--- src/rtl/lq_agen_sched.sv ---
// Address-generation scheduler: arbitrates three requesters onto one
// two-stage EA adder (operand latch, then byte-wise carry-select sums).
module lq_agen_sched #(
    parameter int EA_WIDTH  = 64,
    parameter int TAG_WIDTH = 4
) (
    input  logic                  clk,
    input  logic                  rst_b,
    input  logic                  flush,
    input  logic                  req0_val,
    input  logic                  req1_val,
    input  logic                  req2_val,
    output logic                  req0_rdy,
    output logic                  req1_rdy,
    output logic                  req2_rdy,
    input  logic [0:EA_WIDTH-1]   req0_base,
    input  logic [0:EA_WIDTH-1]   req0_offset,
    input  logic [0:EA_WIDTH-1]   req1_base,
    input  logic [0:EA_WIDTH-1]   req1_offset,
    input  logic [0:EA_WIDTH-1]   req2_base,
    input  logic [0:EA_WIDTH-1]   req2_offset,
    input  logic                  req0_mode32,
    input  logic                  req1_mode32,
    input  logic                  req2_mode32,
    input  logic [TAG_WIDTH-1:0]  req0_tag,
    input  logic [TAG_WIDTH-1:0]  req1_tag,
    input  logic [TAG_WIDTH-1:0]  req2_tag,
    output logic                  out_val,
    input  logic                  out_rdy,
    output logic [0:EA_WIDTH-1]   out_ea,
    output logic                  out_co,
    output logic [1:0]            out_src,
    output logic [TAG_WIDTH-1:0]  out_tag
);

    localparam int NB = EA_WIDTH / 8;

    // Operand latch (S1)
    logic                 s1_v_q, s1_v_d;
    logic [0:EA_WIDTH-1]  s1_base_q, s1_base_d;
    logic [0:EA_WIDTH-1]  s1_off_q, s1_off_d;
    logic                 s1_m32_q, s1_m32_d;
    logic [TAG_WIDTH-1:0] s1_tag_q, s1_tag_d;
    logic [1:0]           s1_src_q, s1_src_d;

    // Byte sums (S2); byte 0 is the most significant byte
    logic                 s2_v_q, s2_v_d;
    logic [7:0]           s2_sum0_q [NB];
    logic [7:0]           s2_sum0_d [NB];
    logic [7:0]           s2_sum1_q [NB];
    logic [7:0]           s2_sum1_d [NB];
    logic [0:NB-1]        s2_c0_q, s2_c0_d;
    logic [0:NB-1]        s2_c1_q, s2_c1_d;
    logic                 s2_m32_q, s2_m32_d;
    logic [TAG_WIDTH-1:0] s2_tag_q, s2_tag_d;
    logic [1:0]           s2_src_q, s2_src_d;

    // rr_q = 0 prefers req1, 1 prefers req2
    logic                 rr_q, rr_d;

    logic                 s1_adv;
    logic                 s1_open;
    logic                 carry;

    assign s1_adv   = !s2_v_q || out_rdy;
    assign s1_open  = (!s1_v_q || s1_adv) && !flush;
    assign req0_rdy = s1_open && req0_val;
    assign req1_rdy = s1_open && !req0_val && req1_val && (!req2_val || !rr_q);
    assign req2_rdy = s1_open && !req0_val && req2_val && (!req1_val || rr_q);

    always_comb begin
        // NOTE: every output of this block gets a default first, so no path infers a latch.
        s1_v_d    = s1_v_q;
        s1_base_d = s1_base_q;
        s1_off_d  = s1_off_q;
        s1_m32_d  = s1_m32_q;
        s1_tag_d  = s1_tag_q;
        s1_src_d  = s1_src_q;
        rr_d      = rr_q;
        if (req0_rdy) begin
            s1_v_d    = 1'b1;
            s1_base_d = req0_base;
            s1_off_d  = req0_offset;
            s1_m32_d  = req0_mode32;
            s1_tag_d  = req0_tag;
            s1_src_d  = 2'd0;
        end else if (req1_rdy) begin
            s1_v_d    = 1'b1;
            s1_base_d = req1_base;
            s1_off_d  = req1_offset;
            s1_m32_d  = req1_mode32;
            s1_tag_d  = req1_tag;
            s1_src_d  = 2'd1;
            rr_d      = 1'b1;
        end else if (req2_rdy) begin
            s1_v_d    = 1'b1;
            s1_base_d = req2_base;
            s1_off_d  = req2_offset;
            s1_m32_d  = req2_mode32;
            s1_tag_d  = req2_tag;
            s1_src_d  = 2'd2;
            rr_d      = 1'b0;
        end else if (s1_adv) begin
            s1_v_d = 1'b0;
        end
        if (flush) begin
            s1_v_d = 1'b0;
        end
    end

    always_comb begin
        s2_v_d    = s2_v_q;
        s2_sum0_d = s2_sum0_q;
        s2_sum1_d = s2_sum1_q;
        s2_c0_d   = s2_c0_q;
        s2_c1_d   = s2_c1_q;
        s2_m32_d  = s2_m32_q;
        s2_tag_d  = s2_tag_q;
        s2_src_d  = s2_src_q;
        if (s1_adv) begin
            s2_v_d = s1_v_q;
            if (s1_v_q) begin
                for (int i = 0; i < NB; i++) begin
                    {s2_c0_d[i], s2_sum0_d[i]} = 9'(s1_base_q[8*i +: 8]) + 9'(s1_off_q[8*i +: 8]);
                    {s2_c1_d[i], s2_sum1_d[i]} = 9'(s1_base_q[8*i +: 8]) + 9'(s1_off_q[8*i +: 8]) + 9'd1;
                end
                s2_m32_d = s1_m32_q;
                s2_tag_d = s1_tag_q;
                s2_src_d = s1_src_q;
            end
        end
        if (flush) begin
            s2_v_d = 1'b0;
        end
    end

    // Carry-select resolve: walk from the least-significant byte toward byte 0
    always_comb begin
        carry  = 1'b0;
        out_ea = '0;
        for (int i = NB - 1; i >= 0; i--) begin
            out_ea[8*i +: 8] = carry ? s2_sum1_q[i] : s2_sum0_q[i];
            carry            = carry ? s2_c1_q[i] : s2_c0_q[i];
        end
        out_co = carry;
        if (s2_m32_q) begin
            out_ea[0:31] = '0;
        end
    end

    assign out_val = s2_v_q;
    assign out_src = s2_src_q;
    assign out_tag = s2_tag_q;

    always_ff @(posedge clk) begin
        // NOTE: sequential state uses non-blocking assignments so all flops update together.
        if (!rst_b) begin
            s1_v_q   <= 1'b0;
            s2_v_q   <= 1'b0;
            rr_q     <= 1'b0;
            s2_c0_q  <= '0;
            s2_c1_q  <= '0;
            s2_m32_q <= 1'b0;
            s2_tag_q <= '0;
            s2_src_q <= '0;
            for (int i = 0; i < NB; i++) begin
                s2_sum0_q[i] <= '0;
                s2_sum1_q[i] <= '0;
            end
        end else begin
            s1_v_q    <= s1_v_d;
            s2_v_q    <= s2_v_d;
            rr_q      <= rr_d;
            s2_sum0_q <= s2_sum0_d;
            s2_sum1_q <= s2_sum1_d;
            s2_c0_q   <= s2_c0_d;
            s2_c1_q   <= s2_c1_d;
            s2_m32_q  <= s2_m32_d;
            s2_tag_q  <= s2_tag_d;
            s2_src_q  <= s2_src_d;
        end
    end

    // NOTE: S1 payload is qualified by s1_v_q, so it needs no reset.
    always_ff @(posedge clk) begin
        s1_base_q <= s1_base_d;
        s1_off_q  <= s1_off_d;
        s1_m32_q  <= s1_m32_d;
        s1_tag_q  <= s1_tag_d;
        s1_src_q  <= s1_src_d;
    end

endmodule

--- config.mk ---
export PLATFORM = asap7
export DESIGN_NAME = lq_agen_sched
export DESIGN_NICKNAME = d
export VERILOG_FILES = /design/src/rtl/lq_agen_sched.sv
export SDC_FILE = /design/constraint.sdc
export NUM_CORES = 1
export LEC_CHECK = 0
export ABC_AREA = 1
export ABC_CLOCK_PERIOD_IN_PS = 460
export BUFFER_PORTS_ARGS = -buffer_cell BUFx2_ASAP7_75t_R
export CAP_MARGIN = 25
export CORE_ASPECT_RATIO = 0.8
export CORE_MARGIN = 1
export CORE_UTILIZATION = 25
export CORNER = TC
export DETAILED_ROUTE_END_ITERATION = 8
export GPL_TIMING_DRIVEN = 0
export PLACE_DENSITY = 0.55
export SETUP_SLACK_MARGIN = 10.0
export SLEW_MARGIN = 20
export SYNTH_ARGS = -nofsm -noshare
export SYNTH_HDL_FRONTEND = slang
export SYNTH_SLANG_ARGS = --single-unit
--- constraint.sdc ---
# times in ps, capacitances in fF
create_clock -name clk -period 460 [get_ports clk]
set_input_delay 46 -clock clk [delete_from_list [all_inputs] [get_ports clk]]
set_output_delay 46 -clock clk [all_outputs]
set_load 10 [all_outputs]
-- After elaboration in Yosys (flattened, before gate mapping)
Cells that the tools add are included.
- logic and storage cells: 107
- register bits after elaboration: 281
- add/subtract/negate cells: 16
- reduce and logical (&&, ||, !) cells: 25
- bitwise operators: 2
- multiplexer cells: 35
- operator list (kind ; number):
    $mux W64 ; 6
    $add A8 B8 Y9 ; 8
    $add A9 B1 Y9 const B ; 8
    $mux W8 ; 7
    $mux W32 ; 1
    $mux W1 ; 18
    $mux W4 ; 3
    $logic_and A1 B1 Y1 ; 7
    $logic_not A1 Y1 ; 7
    $logic_or A1 B1 Y1 ; 4
    $reduce_and A2 Y1 ; 2
    $reduce_bool A4 Y1 ; 1
    $reduce_or A2 Y1 ; 2
    $reduce_bool A3 Y1 ; 1
    $not A1 Y1 ; 2
    $reduce_bool A2 Y1 ; 1

-- Logic depth before layout (Yosys ltp)
Gate-level depths: netlist of run 1.
- word-level depth: 10
- mapped depth: 13
- depth with buffers taken out: 12

-- Worst setup path before layout of run 1
No wires, ideal clock.
- kind: register -> output
- start: register s2_c0_q[7] (netlist bit)
- end: output port out_co
- data required time: 414.0 ps
- setup slack: 59.9 ps
- arrival: 354.1 ps
- cell stages (with the launch flop): 12
- buffers on the path: 1
- cells stage by stage: DFFHQNx1 > BUFx6f > INVx5 > NOR2x2 > NOR2x2 > NOR2x2 > OAI21x1 > AOI21x1 > OAI21x1 > AOI21x1 > OAI21x1 > OAI21x1
- longest elaborated chain between the ends: 7
- RTL lines (what ; RTL line ; text):
    start: declaration ; 52 ; logic [0:NB-1] s2_c0_q, s2_c0_d;
    start signal: assignment ; 161 ; s2_c0_q <= '0;
    start signal: assignment ; 176 ; s2_c0_q <= s2_c0_d;
    $mux W1 (7 in a row) ; 143 ; carry = carry ? s2_c1_q[i] : s2_c0_q[i];
    end: declaration ; 31 ; output logic out_co,
No other way between the ends.

-- Worst setup path after layout of run 1
- start: register s2_c0_q[7] (netlist bit)
- end: output port out_ea[0] (netlist bit)
- longest elaborated chain between the ends: 8
- RTL lines (what ; RTL line ; text):
    $mux W1 (6 in a row) ; 143 ;
    $mux W8 ; 142 ; out_ea[8*i +: 8] = carry ? s2_sum1_q[i] : s2_sum0_q[i];
    $mux W32 ; 146 ; if (s2_m32_q) begin
    end: declaration ; 30 ; output logic [0:EA_WIDTH-1] out_ea,
No other way between the ends.

==> results of run 1 <==
[stage by stage]
stage               utilization (%)  area [µm²]
floorplan                         -         281
global placement               29.1         324
detailed placement             29.1         324
CTS                            33.1         368
global route                   33.3         370
finish                         33.3         370
[what timing repair did]
item,CTS,global route
resized for setup,86,31
pin swaps,18,32
cloned,1,3
hold endpoints to repair,135,1
setup buffers,23,10
hold buffers,443,1
setup endpoints to repair,93,104
[sequential cells by signal, indices dropped and copies added, names as in the netlist]
name,count
s1_src_q,2
s2_c1_q,7
out_src,2
out_val,1
s1_v_q,1
s1_m32_q,1
s2_sum1_q,56
s1_base_q,64
s2_sum0_q,56
s2_m32_q,1
out_ea,8
rr_q,1
s1_tag_q,4
out_tag,4
s1_off_q,64
s2_c0_q,8
[per-layer routing]
| layer | routed length [µm] | share of wire [%] | vias up | track usage [%] |
|---|---|---|---|---|
| M1 | - | - | 9593 | - |
| M6 | 0 | 0 | 0 | 0 |
| M4 | 722 | 7.4 | 355 | 2.44 |
| M3 | 4500 | 46 | 1225 | 17.7 |
| M5 | 451 | 4.6 | 0 | 2.37 |
| M2 | 4120 | 42 | 13400 | 21.5 |
| M7 | 0 | 0 | - | 0 |
[cells by family after synthesis]
logic type / count (synthesis) / synth area share (%)
flip-flops: 280 / 29.1
buffers and inverters: 337 / 7.05
AO/OA/AOI/OAI: 897 / 35.8
adder cells (fa/ha/maj): 10 / 0.727
AND/OR/NAND/NOR: 655 / 21.3
XOR/XNOR: 106 / 6.06
[worst max-delay path: stages, from the launching register on]
cell      delay (ps)
DFFHQNx1          53
BUFx6f            26
INVx6             10
NOR2x2            12
NOR2x2            22
NOR2x2            18
OAI21x1           29
AOI21x1           26
OAI21x1           36
AOI21x1           25
BUFx3             29
OAI21x1           15
AOI21x1           13
BUFx6f            26
[worst min path at each step]
stage | startpoint | end | cells after the start
2_1_floorplan | s2_sum0_q[9]$_SDFFE_PN0P_ | s2_sum0_q[9]$_SDFFE_PN0P_ | 1
3_3_place_gp | s2_sum0_q[9]$_SDFFE_PN0P_ | s2_sum0_q[9]$_SDFFE_PN0P_ | 1
3_5_place_dp | s2_sum0_q[9]$_SDFFE_PN0P_ | s2_sum0_q[9]$_SDFFE_PN0P_ | 1
4_1_cts | req0_base[14] | s1_base_q[14]$_DFFE_PP_ | 4
5_1_grt | req0_base[14] | s1_base_q[14]$_DFFE_PP_ | 4
6_report | req1_base[14] | s1_base_q[14]$_DFFE_PP_ | 4
[cell type report]
class / count / area share, %
sequential: 280 / 22.1
clock buffer: 28 / 2.00
clock inverter: 4 / 0.146
multi-input combinational: 1669 / 48.5
inverter: 189 / 2.30
tap: 276 / 2.17
timing repair buffer: 959 / 19.7
buffer: 145 / 3.11
[where the power goes]
part	leakage, nW	switching, mW	internal [mW]	total [mW]
registers	63.1	0.107	0.857	0.964
clock network	11.8	0.283	0.340	0.623
logic	241	0.788	0.654	1.44
[cell usage in the layout, fill, tap and decap left out, types with 13 or more instances in the layout]
cell         n
DFFHQNx1   280
NAND3x1     20
XNOR2x2     25
AOI211x1    13
OA21x2      42
OR3x1       18
AOI22x1    134
AOI21x1    308
NOR2x1     181
BUFx3       63
AO21x1     285
BUFx16f     16
NAND2x1    343
OAI21x1     86
BUFx2     1002
BUFx6f      36
XOR2x2      81
AND2x2      62
OA211x2     28
INVx1      183
==> impl_metrics.yaml, run 1 <==
clock_tree:
  cts_tree: "done"
  h-tree-depth: 1
  clk_pin_slew_ps: 18
  cts-root-buf: "BUFx8"
  cts_sinks: 280
  clockBufferDepth: 3
  insertion_delay_ps: 92
  cts_buffers: 18
power:
  peakVddDrop_mv: 3.22
  p_per_area_nw_per_um2: 8190
  total_power_mw: 3.03
  leakage_nw: 316
final_layout:
  nNetsFinal: 3678
  drive_above_1_share_pct: 42.6
  syn_to_final_growth_pct: 31.9
  antenna_cells: 0
  final_cells: 3550
  nFillCells: 5477
  multiInputGateArea_um2: 180
  ff_latch_area_um2: 81.6
placement:
  dp_cells: 3041
  place_ws_ps: -13.2
  gp_congestion: 0.550
  dpl.hpwl_um: 7640
  numPortBuffers: 480
timing:
  finalCritPeriodShare_pct: 106
  finalSetupViolCount: 27
  slew_viol_final: 0
  slew_headroom_pct: 70.2
  fin_crit_ps: 487
  tns_ps: -469
  tightestPinTransition_ps: 95.3
  setup_slack_ps: -27.4
  whs_ps: 6.01
  rsz0062_at_grt: "true"
  finalHoldViolations: 0
  fin_skew_ps: 9.21
  fmax_mhz: 2050
logic_synthesis:
  ys.flop_type: "DFFHQNx1"
  ys_ff_latch: 280
  async_reset_ff_share_pct: 0
  synth_warnings: 1
  synth_area_leaders: "DFFHQNx1 29%, AOI21x1 13%, NAND2x1 11%"
  avgSynthCellArea_um2: 0.123
  synthesis.area_um2: 281
  synth_largest_area_cell: "DFFHQNx1"
  synth_most_common_cell: "NAND2x1"
  yosysSeqAreaShare_pct: 29.1
  post-synth-top-area-fraction_pct: 29.1
  synth_common_cells: "343 x NAND2x1, 308 x AOI21x1, 285 x AO21x1, 280 x DFFHQNx1"
  synth_nets: 2701
  ys_types: 30
  netlist_instances: 2285
detailed_routing:
  finalWirelength_um: 9790
  post_drt_wl_per_cell_um: 2.76
  vias_per_cell: 6.93
  drc: 0
  drt-pass1-iter-count: 4
  num_vias: 24600
  first_iter_violations: 352
  ant_nets: 0
worst_setup_path:
  cp-startpoint: "s2_c0_q[7]$_SDFFE_PN0P_"
  worstRegToRegCells: 14
  r2r_start: "out_val$_SDFFE_PP0P_"
  r2r_slack_ps: 37
  path_class: "flip-flop to primary output"
  reg2reg_to: "s1_base_q[53]$_DFFE_PP_"
  cp-start-kind: "flip-flop"
  cp-end-kind: "primary output"
  cp.required_ps: 414
  crit_arrival_ps: 441
  crit_end: "out_ea[0]"
  cp_max_fo: 5
die:
  start_util_pct: 25.2
  pin_count: 481
  fp.dieH_um: 32.0
  core_um2: 1110
  die_w_um: 39.5
  die-area_um2: 1260
  rows: 110
global_route:
  grt_start_max_net_pins: 23
  grt_util_all_layers_pct: 9.02
  grt_pass1_vias: 22700
  grt_overflow: 0
  grt_pass1_wl_um: 13800
status:
  violations: "setup timing"
  run_status: "finished with violations"
flow_run:
  max_cap_viol_count: 0
worst_hold_path:
  hold_class: "primary input to flip-flop"
Note: power is estimated with default switching activity, not from simulation.
==> run 2, diff against run 1 <==
ABC_CLOCK_PERIOD_IN_PS = 430   (was 460)
PLACE_DENSITY = 0.56   (was 0.55)
REMOVE_ABC_BUFFERS = 1   (was default)
clock period = 430 ps   (was 460 ps; I/O delays follow)
==> run 2 against run 1 <==
Compared with the run above:
- the run still ends with setup timing unresolved
- sequential share of layout area fell by 0.96 points
- critical path depth fell by 3
- final cell count rose by 0.76%
- sequential cell count did not move
- clock skew fell by 0.65 ps
- die area did not move
- non-clock buffer count rose by 23
- critical endpoint is now out_ea[14]
- largest cell class unchanged
==> impl_metrics.yaml, run 2 (synthesized netlist as in run 1, its figures left out) <==
power:
  peakVddDrop_mv: 3.49
  total_power_mw: 3.25
  p_per_area_nw_per_um2: 8390
  leakage_nw: 352
die:
  pin_count: 481
  start_util_pct: 25.2
  fp.dieH_um: 32.0
  die-area_um2: 1260
  core_um2: 1110
  rows: 110
  die_w_um: 39.5
status:
  violations: "setup timing"
  run_status: "finished with violations"
timing:
  setup_slack_ps: -64.1
  tightestPinTransition_ps: 102
  slew_viol_final: 0
  finalHoldViolations: 0
  finalSetupViolCount: 33
  rsz0062_at_grt: "true"
  fin_skew_ps: 8.57
  fmax_mhz: 2020
  fin_crit_ps: 494
  slew_headroom_pct: 68.1
  whs_ps: 5.36
  finalCritPeriodShare_pct: 115
clock_tree:
  h-tree-depth: 1
  cts_buffers: 19
  cts_tree: "done"
  cts-root-buf: "BUFx8"
  clk_pin_slew_ps: 19
  cts_sinks: 280
  clockBufferDepth: 3
  insertion_delay_ps: 92
global_route:
  grt_pass1_vias: 22300
  grt_pass1_wl_um: 12300
  grt_util_all_layers_pct: 7.63
  grt_overflow: 0
  grt_start_max_net_pins: 59
detailed_routing:
  num_vias: 23900
  finalWirelength_um: 8320
  wl_m2_um: 3550
  dr_wl_m3_um: 3590
  ant_nets: 0
  post_drt_wl_per_cell_um: 2.33
  drc: 0
  first_iter_violations: 312
  wl_m4_um: 848
  drt-pass1-iter-count: 4
  vias_per_cell: 6.68
final_layout:
  nNetsFinal: 3706
  layout_commonest_cell: "BUFx2"
  antenna_cells: 0
  ff_latch_area_um2: 81.7
  drive_above_1_share_pct: 43.3
  design_area_um2: 387
  reg.largest.list: "s1_base_q x64, s1_off_q x64"
  nFillCells: 5210
  multiInputGateArea_um2: 180
  syn_to_final_growth_pct: 38.0
  layout_common_cells: "956 x BUFx2, 342 x NAND2x1, 308 x AOI21x1, 285 x AO21x1, 278 x DFFHQNx1"
placement:
  place_area_um2: 326
  numPortBuffers: 480
  dpl.hpwl_um: 5840
  gp_congestion: 0.537
worst_setup_path:
  crit_arrival_ps: 451
  cp.required_ps: 387
  cp-end-kind: "primary output"
  r2r_slack_ps: 22
  path_class: "flip-flop to primary output"
  cp-start-kind: "flip-flop"
  cp_max_fo: 8
flow_run:
  max_cap_viol_count: 0
worst_hold_path:
  hold_class: "primary input to flip-flop"
==> run 2: changes by cell type in the layout (fill, tap and decap cells not counted), sizes merged <==
cell / change
BUF: +21
INV: +5
NAND2: +1
==> run 2: what timing repair did <==
action	CTS	global route
setup buffers	39	41
hold buffers	500	16
cloned	14	7
pin swaps	24	16
gates resized for setup	100	34
endpoints found under the hold margin	135	8
endpoints found under the setup margin	294	175
==> run 2: path summary, 6_finish.rpt <==
| check | endpoint | cells after the start | start |
|---|---|---|---|
| setup / recovery | out_ea[14] | 10 | s2_c0_q[7]$_SDFFE_PN0P_ |
| hold / removal | s1_off_q[44]$_DFFE_PP_ | 5 | req1_offset[44] |
| setup reg to reg | s2_sum1_q[22]$_SDFFE_PN0P_ | 13 | out_val$_SDFFE_PP0P_ |
| hold reg to reg | s2_sum0_q[41]$_SDFFE_PN0P_ | 1 | s2_sum0_q[41]$_SDFFE_PN0P_ |
==> run 2: report_power, final <==
part	total (mW)	internal [mW]	switching (mW)
Clock	0.660	0.353	0.308
Combinational	1.56	0.738	0.824
Sequential	1.03	0.917	0.109
==> run 2: metal layers <==
layer,part of all wire (%),up-vias,track usage [%]
M1,-,9649,-
M2,43,12800,18.9
M3,43,1163,13.9
M4,10,258,2.86
M5,4.0,0,1.78
M6,0,0,0
M7,0,-,0
==> run 2: critical path, cell delays in order, from the launching register on <==
cell	delay, ps
DFFHQNx2	80
BUFx3	30
NOR2x2	10
OA21x2	32
OAI21x1	28
AOI21x1	27
OAI21x1	32
BUFx3	34
AO21x1	21
AND3x1	25
BUFx3	30
==> run 2: per-stage QoR <==
| stage | setup TNS (ps) | std cells | util, % | worst slack (ps) |
|---|---|---|---|---|
| 3_3_place_gp | -306321 | 2893 | 28.1 | -1344 |
| 3_5_place_dp | -29048 | 2936 | 29.3 | -223 |
| 2_1_floorplan | -212299 | 2137 | - | -1021 |
| 6_report | -1737 | 3577 | 34.8 | -64.1 |
| 4_1_cts | -1993 | 3520 | 34.1 | -71.6 |
| 5_1_grt | -2643 | 3577 | 34.8 | -89.1 |
==> run 2: area by class of cell <==
| type | count | area share [%] |
|---|---|---|
| timing repair inverter | 3 | 0.0678 |
| sequential | 280 | 21.1 |
| multi-input combinational | 1670 | 46.5 |
| clock buffer | 26 | 1.83 |
| timing repair buffer | 1127 | 25.9 |
| inverter | 189 | 2.29 |
| tap | 276 | 2.08 |
| clock inverter | 6 | 0.185 |
==> run 3, diff against run 2 <==
SETUP_SLACK_MARGIN = default   (was 10.0)
==> run 3 against run 2 <==
Compared with the run above:
- the flow still finishes with violations (setup timing)
- hold slack improved by 0.66 ps
- cell area up 0.56%
- routed wire length up 0.91%
- highest routed layer unchanged
==> impl_metrics.yaml, run 3 (synthesized netlist as in run 1, its figures left out) <==
clock_tree:
  cts_buffers: 19
  cts_sinks: 280
  h-tree-depth: 1
  clk_pin_slew_ps: 18
  insertion_delay_ps: 92
  cts_tree: "done"
  cts-root-buf: "BUFx8"
  clockBufferDepth: 3
die:
  rows: 110
  die-area_um2: 1260
  pin_count: 481
  core_um2: 1110
  start_util_pct: 25.2
  fp.dieH_um: 32.0
  die_w_um: 39.5
timing:
  finalCritPeriodShare_pct: 114
  slew_headroom_pct: 67.8
  rsz0062_at_grt: "true"
  slew_viol_final: 0
  finalSetupViolCount: 38
  finalHoldViolations: 0
  tightestPinTransition_ps: 103
  fmax_mhz: 2040
  fin_crit_ps: 491
  setup_slack_ps: -61.2
  fin_skew_ps: 8.78
global_route:
  use_m3_pct: 13.8
  grt_use_m4_pct: 2.86
  grt_busiest_layer: "M2"
  grt_start_max_net_pins: 59
  grt_pass1_wl_um: 12300
  grtUsagem2_pct: 18.8
  grt_pass1_vias: 22400
  grt_overflow: 0
  grt_util_all_layers_pct: 7.59
status:
  run_status: "finished with violations"
  violations: "setup timing"
final_layout:
  reg.largest.list: "s1_base_q x64, s1_off_q x64"
  syn_to_final_growth_pct: 38.7
  post-route-util_pct: 35.0
  design_area_um2: 389
  nFillCells: 5213
  drive_above_1_share_pct: 43.5
  layout_commonest_cell: "BUFx2"
  layout_common_cells: "967 x BUFx2, 341 x NAND2x1, 308 x AOI21x1, 283 x AO21x1, 278 x DFFHQNx1"
  antenna_cells: 0
  final_cells: 3586
  nNetsFinal: 3715
detailed_routing:
  num_vias: 23800
  finalWirelength_um: 8400
  first_iter_violations: 311
  post_drt_wl_per_cell_um: 2.34
  vias_per_cell: 6.64
  drc: 0
  ant_nets: 0
  drt-pass1-iter-count: 4
power:
  p_per_area_nw_per_um2: 8400
  leakage_nw: 355
  peakVddDrop_mv: 3.88
  total_power_mw: 3.27
placement:
  place_area_um2: 326
  gp_congestion: 0.537
  dpl.hpwl_um: 5840
  place_ws_ps: -223
  dp_cells: 2936
  numPortBuffers: 480
worst_setup_path:
  path_class: "flip-flop to primary output"
  crit_arrival_ps: 448
  cp-end-kind: "primary output"
  cp_max_fo: 8
  cp.required_ps: 387
  cp-start-kind: "flip-flop"
flow_run:
  max_cap_viol_count: 0
worst_hold_path:
  hold_class: "primary input to flip-flop"
-- run 3: cell types whose count changed in the layout (fill, tap and decap cells not counted), sizes merged --
cell and change:
BUF +8, NAND2 +1
-- run 3: cell type report --
| type | count | area, µm² | area share [%] |
|---|---|---|---|
| inverter | 189 | 8.78 | 2.25 |
| clock inverter | 6 | 0.714 | 0.184 |
| sequential | 280 | 81.7 | 21.0 |
| timing repair inverter | 3 | 0.262 | 0.0674 |
| multi-input combinational | 1671 | 180 | 46.3 |
| timing repair buffer | 1135 | 102 | 26.3 |
| tap | 276 | 8.05 | 2.07 |
| clock buffer | 26 | 7.07 | 1.82 |
-- run 3: metal layers --
layer | wire [µm] | share of wire [%]
M7 | 0 | 0
M6 | 0 | 0
M5 | 343 | 4.1
M4 | 821 | 9.8
M3 | 3650 | 43
M2 | 3580 | 43
-- run 3: repair_timing --
item                                   CTS  global route
endpoints found under the hold margin  135            16
gates cloned                            13            14
gates resized for setup                 91            83
hold buffers                           511            30
pin swaps                               24            31
setup endpoints to repair              282           169
setup buffers                           32            33
-- run 3: critical path: stages (launching register included) --
cell	delay, ps
DFFHQNx2	86
INVx5	16
NOR2x2	14
NOR2x2	19
NOR2x2	18
OAI21x1	27
AOI21x1	25
OAI21x1	29
BUFx3	34
AO21x1	21
AND3x1	26
BUFx3	30
-- run 3: where the power goes --
group / leakage (nW) / switching (mW) / internal (mW)
logic: 280 / 0.829 / 0.753
registers: 63.2 / 0.110 / 0.918
clock network: 11.6 / 0.307 / 0.353
-- run 3: per-stage QoR --
step	hold WS [ps]	setup TNS, ps
floorplan	46.1	-212299
global placement	51.4	-306321
detailed placement	52.7	-29048
CTS	0.00963	-2095
global route	0.441	-2317
finish	6.02	-1293
-- run 3: path summary, 6_finish.rpt --
path | cells past startpoint | endpoint | start | slack (ps)
worst max-delay path | 11 | out_ea[14] | s2_c0_q[7]$_SDFFE_PN0P_ | -61
worst min-delay path | 5 | s1_base_q[60]$_DFFE_PP_ | req2_base[60] | 6
worst max register to register | 16 | s1_off_q[49]$_DFFE_PP_ | out_val$_SDFFE_PP0P_ | 17
worst min register to register | 1 | s2_sum0_q[41]$_SDFFE_PN0P_ | s2_sum0_q[41]$_SDFFE_PN0P_ | 52
